### config.mk
export PLATFORM = asap7
export DESIGN_NAME = jtframe_rom_rsp
export DESIGN_NICKNAME = d
export VERILOG_FILES = /design/src/rtl/jtframe_rom_rsp.sv
export SDC_FILE = /design/constraint.sdc
export NUM_CORES = 1
export LEC_CHECK = 0
export BUFFER_PORTS_ARGS = -buffer_cell BUFx4_ASAP7_75t_R
export CORE_ASPECT_RATIO = 1.4
export CORE_MARGIN = 2
export CORE_UTILIZATION = 29
export CORNER = TC
export CTS_BUF_LIST = BUFx4_ASAP7_75t_R BUFx8_ASAP7_75t_R BUFx16f_ASAP7_75t_R
export DETAILED_ROUTE_END_ITERATION = 7
export GPL_ROUTABILITY_DRIVEN = 1
export HOLD_SLACK_MARGIN = 5.0
export SLEW_MARGIN = 20
export SYNTH_ARGS = -nofsm -noshare
export SYNTH_HDL_FRONTEND = slang
export SYNTH_SLANG_ARGS = --single-unit
### constraint.sdc
# times in ps, capacitances in fF
create_clock -name clk -period 630 [get_ports clk]
set_input_delay 189 -clock clk [delete_from_list [all_inputs] [get_ports clk]]
set_output_delay 189 -clock clk [all_outputs]
set_load 5 [all_outputs]
### src/rtl/jtframe_rom_rsp.sv
// CPU ROM responder: serves byte/half/word reads from a two-line cache of 32-bit SDRAM
// words and requests a refill from the SDRAM controller on a miss.
module jtframe_rom_rsp #(
  parameter int unsigned AW = 18,
  parameter int unsigned DW = 8
) (
  input  logic          clk,
  input  logic          rst_n,
  input  logic          clr,
  input  logic          cs,
  input  logic [AW-1:0] addr,
  output logic          ok,
  output logic [DW-1:0] dout,
  output logic [AW-3:0] sdram_addr,
  output logic          sdram_req,
  input  logic          sdram_ack,
  input  logic          data_dst,
  input  logic          data_rdy,
  input  logic [31:0]   din
);

  localparam int unsigned TW = AW - 2;

  typedef enum logic [1:0] {StIdle, StReq, StWait} state_e;

  state_e         state_q, state_d;
  logic [1:0]     valid_q;
  logic [TW-1:0]  tag_q [2];
  logic [31:0]    data_q [2];
  logic           ptr_q;

  logic           hit_q;
  logic [AW-1:0]  addr_l_q;
  logic [DW-1:0]  dout_q;
  logic           sdram_req_q, sdram_req_d;
  logic [TW-1:0]  sdram_addr_q, sdram_addr_d;

  logic [TW-1:0]  tag_in;
  logic           hit0, hit1, hit;
  logic [31:0]    hit_word;
  logic [DW-1:0]  lane;
  logic           fill;

  assign tag_in   = addr[AW-1:2];
  assign hit0     = valid_q[0] && (tag_q[0] == tag_in);
  assign hit1     = valid_q[1] && (tag_q[1] == tag_in);
  assign hit      = hit0 | hit1;
  assign hit_word = hit1 ? data_q[1] : data_q[0];

  // Little-endian lane extraction from the hit word
  if (DW == 8) begin : g_lane8
    assign lane = hit_word[{addr[1:0], 3'b000} +: 8];
  end else if (DW == 16) begin : g_lane16
    assign lane = hit_word[{addr[1], 4'b0000} +: 16];
  end else begin : g_lane32
    assign lane = hit_word;
  end

  // ok falls combinationally as soon as addr moves away from the latched one or cs drops
  assign ok         = hit_q & cs & (addr == addr_l_q);
  assign dout       = dout_q;
  assign sdram_req  = sdram_req_q;
  assign sdram_addr = sdram_addr_q;

  always_comb begin
    state_d      = state_q;
    sdram_req_d  = sdram_req_q;
    sdram_addr_d = sdram_addr_q;
    fill         = 1'b0;
    unique case (state_q)
      StIdle: begin
        if (cs && !hit && !clr) begin
          state_d      = StReq;
          sdram_req_d  = 1'b1;
          sdram_addr_d = tag_in;
        end
      end
      StReq: begin
        if (sdram_ack) begin
          state_d     = StWait;
          sdram_req_d = 1'b0;
        end
      end
      StWait: begin
        if (data_rdy && data_dst) begin
          state_d = StIdle;
          // A refill landing together with clr is dropped and leaves the pointer alone
          fill    = !clr;
        end
      end
      default: state_d = StIdle;
    endcase
  end

  always_ff @(posedge clk or negedge rst_n) begin
    if (!rst_n) begin
      state_q      <= StIdle;
      sdram_req_q  <= 1'b0;
      sdram_addr_q <= '0;
    end else begin
      state_q      <= state_d;
      sdram_req_q  <= sdram_req_d;
      sdram_addr_q <= sdram_addr_d;
    end
  end

  always_ff @(posedge clk or negedge rst_n) begin
    if (!rst_n) begin
      valid_q <= '0;
      ptr_q   <= 1'b0;
      for (int i = 0; i < 2; i++) begin
        tag_q[i]  <= '0;
        data_q[i] <= '0;
      end
    end else if (clr) begin
      valid_q <= '0;
    end else if (fill) begin
      valid_q[ptr_q] <= 1'b1;
      tag_q[ptr_q]   <= sdram_addr_q;
      data_q[ptr_q]  <= din;
      ptr_q          <= ~ptr_q;
    end
  end

  always_ff @(posedge clk or negedge rst_n) begin
    if (!rst_n) begin
      hit_q    <= 1'b0;
      addr_l_q <= '0;
      dout_q   <= '0;
    end else begin
      hit_q <= cs & hit & ~clr;
      if (cs && hit) begin
        addr_l_q <= addr;
        dout_q   <= lane;
      end
    end
  end

endmodule

==> results.md, run 1 <==
- Max_cap viols: 0
- Final WS setup: 26.7 ps
- TritonCTS Buffers: 17
- Fin area: between 100 and 150 um^2
- Die Width: 20.5 um
- Asr flop ratio synth: 100%
- Initial DRC count: about 170
- Post-place setup slack: approximately 29 ps
- Final wirelength: roughly 2.5 mm
- Layout Nets: around 980
- Setup TNS after final layout: 0 ps
- Starting Density: 29.7%
- Placed cell area: about 130 um^2
- PwrDens: 8920 mW/mm^2
- Resized Gates After CTS: 0
- Critical-path maximum fanout: 8
- CTS tree: built
- Seq/Total Area, Yosys: between 40 and 50%
- DR vias/cell: roughly 6.5
- VDD IR max: just under 3000 uV
- Max-Slew Margin vs Limit: around two fifths
- Crit path DAT: slightly above 400 ps
- Final setup fails: 0
- Setup bufs post-CTS: 0
- DRT Pass-1 Iters: 4
- Power Total: between 1000 and 1500 uW
- Max Fclk: ~1700 MHz
- Port Buffers: 82
- DR vias: 7,141
- Fin crit share: a little over nine tenths
- Synth area leader: DFFASRHQNx1
- Register bit count reported by yosys: approximately 150
- Drt wl/cell: ~2.3 um
- Synthesized area: approximately 110 um^2
- Hold_ws: roughly 58 ps
- Clk slew on worst S/H paths: 13 ps
- Synth area leaders: DFFASRHQNx1, AO21x1, NOR2x1, NAND2x1, OA21x2
- Hold buffers post-CTS: 0
- Leakage: approximately 0.095 uW
- Antenna-violating nets left: 0
- Clk Latency, worst-skew pair: between 80 and 90 ps
- GRT Overall Usage: between 5 and 6%
- Post-Syn Instances: 709
- Worst Setup Start Kind: primary input
- Boundary Pins: 83
- Final hold vios: 0
- Largest net degree at the start of global routing: 73
- Area Overhead vs Synth: 21.5%
- RSZ-0062 raised after global routing: no
- Root Driver: BUFx8
- Yosys top cell area share: about 50%
- DRC violation count after routing: 0
- Ys Warns: 1
- CTS sink count: between 100 and 150
- H-tree Lvls: 4
- First-pass GRT wire length: approximately 3.8 mm
- Final min period: just over 600 ps
- Run status: finished, final reports clean
- Die H: 27.1 um
- Slew @ Worst Pin: ~190 ps
- Most common cell in the netlist: DFFASRHQNx1
- Gr ovfl total: 0
- Yosys cell types: 36
- Clock Skew: roughly 7.5 ps
- Setup Crit Path Kind: in -> out
- Num rows: 84
- Hpwl dp: between 1.5 and 2 mm
- Share of cells above drive strength 1: approximately a quarter
- Floorplan Core Area: 372 um^2
- ANT cells: 0
- Hold Path Class: reg -> reg
- Mean Syn Cell Area: between 0.15 and 0.2 um^2
- Filler cells: around 1.7k
- Worst EP required: roughly 440 ps
- Slew Viols, Final: 0
- GPL Wtd Cong: approximately 0.54
- Most instantiated cells after synthesis: DFFASRHQNx1, AO21x1, NOR2x1
- Die footprint: about 560 um^2
- Predominant post-synthesis flop cell: DFFASRHQNx1
- Crit end category: output port
- Clk buf depth: 2
- Number of global-route vias before repair: 6,582
[placed cells by master, fill, tap and decap left out, types with 5 or more instances in the layout]
master,instances
XNOR2x2,9
DFFASRHQNx1,145
AO21x1,109
AO31x2,8
OR3x1,11
TIEHIx1,145
INVx1,37
BUFx3,8
AND3x1,19
OA21x2,51
BUFx16f,16
AOI211x1,18
NOR2x1,88
AND4x1,7
XOR2x2,28
INVx4,5
INVx2,7
BUFx4,82
AND2x2,16
NAND2x1,83
[layout make-up]
| type | count | area (um^2) | share of cell area, % |
|---|---|---|---|
| multi-input cells | 480 | 49.8 | 37.1 |
| tie cells | 145 | 6.34 | 4.73 |
| well taps | 168 | 4.90 | 3.65 |
| clock buffers | 18 | 5.48 | 4.09 |
| repair buffers | 94 | 9.65 | 7.19 |
| flip-flops and latches | 145 | 55.0 | 41.0 |
| inverters | 38 | 1.71 | 1.27 |
| clock inverters | 14 | 1.28 | 0.956 |
[critical path, stage by stage]
cell      delay (ps)
BUFx4             28
AO22x1            30
AO221x1           33
AOI211x1          15
AND4x1            39
AND5x1            43
BUFx4             33
[flip-flops by register name, indices dropped and copies added, names as in the netlist]
| name | flops |
|---|---|
| valid_q | 2 |
| addr_l_q | 18 |
| sdram_req | 1 |
| sdram_addr | 16 |
| dout | 8 |
| tag_q | 32 |
| ptr_q | 1 |
| state_q | 2 |
| hit_q | 1 |
| data_q | 64 |
[stage by stage]
step | instances | util, %
final | 1102 | 36.0
after global routing | 1102 | 36.0
after CTS | 1102 | 36.0
after detailed placement | 1070 | 34.2
after global placement | 1070 | 34.2
after floorplan | 853 | -
[per-layer routing]
metal  wire, um  GRT usage [%]  share of wire, %  vias to the layer above
M6            0              0                 0                        0
M5           99           1.91               4.0                        0
M1            -              -                 -                     2638
M4          201           2.01               8.0                       57
M7            0              0                 0                        -
M3         1260           11.3                50                      319
M2          949           11.9                38                     4127
[path summary, 6_finish.rpt]
kind                       cells after the start         end      start  slack [ps]
min in group asynchronous                      1   tag_q[25]      rst_n         140
min reg2reg                                    1   sdram_req  sdram_req          58
max in group asynchronous                      2  data_q[50]      rst_n         346
min                                            1   sdram_req  sdram_req          58
max                                            7          ok    addr[4]          27
max reg2reg                                    8     dout[0]   tag_q[0]         199
[power by group]
| part | switching (uW) | leakage [uW] | internal, uW |
|---|---|---|---|
| sequential | 87.0 | 0.0273 | 413 |
| clock | 130 | 0.00983 | 193 |
| combinational | 168 | 0.0575 | 207 |
[cells by family after synthesis]
family                    count (synthesis)  share of synthesized area [%]
AOI/OAI and AO/OA                       198                           19.3
buffers and inverters                    83                           5.06
and+or+nand+nor                         241                           19.8
xor gates and xnor gates                 41                           6.01
other                                     1                         0.0396
DFF                                     145                           49.8
No activity file was read; power rests on OpenSTA's default activity.
==> run 2: changes to the inputs <==
- PLACE_DENSITY: not set -> 0.52
==> run 2 against run 1 <==
  * Global-route usage up 0.071 points
  * Cell count unchanged
  * Power down 0.19%
  * Routed wire length is 1.7% higher
  * Non-clock buffer count is the same
  * Largest cell class unchanged
  * Design area shrank 0.14%
  * Flip-flop and latch count unchanged
  * Highest routed layer unchanged
  * Sequential power barely moved
  * Largest power group unchanged
  * Die area unchanged
  * Via count decreased by 0.99%
  * Combinational power barely moved
  * Worst setup slack better by 3.8 ps
==> results.md, run 2 (synthesis results as in run 1) <==
- Run status: finished, final reports clean
- Fin crit share: 95.2% (-0.60 points)
- Num rows: 84 (unchanged)
- Layout Nets: 978 (unchanged)
- Die H: 27.1 um (unchanged)
- Most frequent cells in the layout: DFFASRHQNx1, TIEHIx1, AO21x1, NOR2x1, NAND2x1
- Register area: 55.0 um^2 (unchanged)
- Floorplan Core Area: 372 um^2 (unchanged)
- First-pass GRT wire length: 3.83 mm (-0.34%)
- Placed cell area: 127 um^2 (unchanged)
- Regs by FF count: data_q (64), tag_q (32), addr_l_q (18)
- GRT Overall Usage: 5.64% (+0.071 points)
- CP startpoint: addr[4]
- Fin area: 134 um^2 (-0.14%)
- CTS tree: built
- CTS sink count: 145 (unchanged)
- WL M2: 976 um (+2.8%)
- Clk Latency, worst-skew pair: 81 ps (about the same)
- DR vias: 7,070 (-0.99%)
- GPL Wtd Cong: 0.591 (+9.6%)
- Starting Density: 29.7% (unchanged)
- Final hold vios: 0 (unchanged)
- PwrDens: 8920 mW/mm^2 (about the same)
- Die Width: 20.5 um (unchanged)
- Initial DRC count: 177 (+6.0%)
- Multi-input gate area: 49.8 um^2 (unchanged)
- Final WS setup: 30.5 ps (+3.76 ps)
- Power Total: 1190 uW (-0.19%)
- Leakage: 0.0947 uW (+0.14%)
- Crit path largest cell delay: 42 ps (-2 ps)
- DR vias/cell: 6.42 (-0.99%)
- Boundary Pins: 83 (unchanged)
- Crit end category: output port
- Routed M3 length: 1.28 mm (+2.1%)
- Port Buffers: 82 (unchanged)
- Critical R2R Launch: tag_q[4]
- Setup Crit Path Kind: in -> out
- Die footprint: 555 um^2 (unchanged)
- Hpwl dp: 1.81 mm (+2.1%)
- Crit path DAT: 411 ps (-4 ps)
- Max Fclk: 1670 MHz (+0.63%)
- Worst R2R Path Depth: 8 (unchanged)
- Clock share of power: 26.8% (about the same)
- Final wirelength: 2.55 mm (+1.7%)
- Gr ovfl total: 0 (unchanged)
- Biggest register: data_q
- Max_cap viols: 0 (unchanged)
- Max reg flops: 64 (unchanged)
- CP most frequent cell: BUFx4
- Drt wl/cell: 2.31 um (+1.7%)
- Worst Hold Launch: sdram_req
- Worst-path cell chain: BUFx4 > AO22x1 > AO221x1 > AOI211x1 > AND4x1 > AND5x1 > BUFx4
- Antenna-violating nets left: 0 (unchanged)
- Worst Setup Start Kind: primary input
- H-tree Lvls: 4 (unchanged)
- Clk buf depth: 2 (unchanged)
- Clk slew on worst S/H paths: 13 ps (about the same)
- Net Switching: 382 uW (-0.72%)
- Share of cells above drive strength 1: 26.7% (unchanged)
- Post-place setup slack: 30.0 ps (+1.05 ps)
- TritonCTS Buffers: 17 (unchanged)
- Final setup fails: 0 (unchanged)
- Setup bufs post-CTS: 0 (unchanged)
- Critical-path maximum fanout: 8 (unchanged)
- Largest net degree at the start of global routing: 78 (+6.8%)
- RSZ-0062 raised after global routing: no
- Gate power share: 31.4% (about the same)
- Worst hold path depth: 1 (unchanged)
- DRT Pass-1 Iters: 4 (unchanged)
- Flop pwr share: 41.8% (about the same)
- Sw frac: 31.9% (-0.17 points)
- Number of global-route vias before repair: 6,418 (-2.5%)
- M4 wire len: 179 um (-11%)
- DRC violation count after routing: 0 (unchanged)
- Clock Skew: 6.53 ps (-0.947 ps)
- Hold Path Class: reg -> reg
- Setup TNS after final layout: 0 ps (unchanged)
- Area Overhead vs Synth: 21.3%
- Root Driver: BUFx8
- Max-Slew Margin vs Limit: 25.0% (-15 points)
- Slew @ Worst Pin: 240 ps (+49.2 ps)
- Slew Viols, Final: 0 (unchanged)
- Internal power consumption: 813 uW (about the same)
- Worst EP required: 441 ps (about the same)
- Resized Gates After CTS: 0 (unchanged)
- VDD IR max: 3370 uV (+14%)
- Final min period: 600 ps (-3.76 ps)
- ANT cells: 0 (unchanged)
- Slowest CP cell: AND5x1
- Hold buffers post-CTS: 0 (unchanged)
- Filler cells: 1,820 (+7.1%)
-- run 2: changes by cell type in the layout (fill, tap and decap cells not counted), moves of 2 or more --
cell	before	now
INVx3	0	5
INVx2	7	4
BUFx6f	4	2
INVx4	5	3
-- run 2: metal layers --
metal / track usage, % / share of wire, %
M7: 0 / 0
M6: 0 / 0
M5: 2.39 / 4.4
M4: 1.90 / 7.0
M3: 11.2 / 50
M2: 12.0 / 38
-- run 2: path summary, 6_finish.rpt --
path                                      to  slack (ps)
worst max-delay path                      ok          30
max in group asynchronous          tag_q[26]         339
min in group asynchronous         data_q[53]         133
worst min register to register     sdram_req          57
worst min-delay path               sdram_req          57
worst max register to register  addr_l_q[11]         216
-- run 2: worst max-delay path, delay by kind of cell --
kind	cells	cell delay, ps
AOI/OAI and AO/OA	3	77
and+or+nand+nor	2	81
buffers and inverters	2	60
-- run 2: layout make-up --
cell class | count | share of cell area (%)
tie cells | 145 | 4.73
flip-flops and latches | 145 | 41.0
inverters | 38 | 1.27
multi-input cells | 480 | 37.2
well taps | 168 | 3.66
repair buffers | 94 | 7.21
clock buffers | 18 | 4.09
clock inverters | 14 | 0.816
-- run 2: power by group through the flow --
stage / Clock, uW / Combinational, uW / Sequential (uW)
finish: 320 / 375 / 500
global route: 336 / 396 / 507
CTS: 326 / 379 / 501
detailed placement: 0 / 378 / 505
global placement: 0 / 376 / 506
floorplan: 0 / 304 / 496
-- run 2: through the flow --
step / utilization (%) / hold WS [ps] / instances
5_1_grt: 36.0 / 59.6 / 1102
6_report: 36.0 / 57.2 / 1102
2_1_floorplan: - / 55.5 / 853
3_5_place_dp: 34.2 / 57.9 / 1070
3_3_place_gp: 34.2 / 57.7 / 1070
4_1_cts: 36.0 / 57.6 / 1102
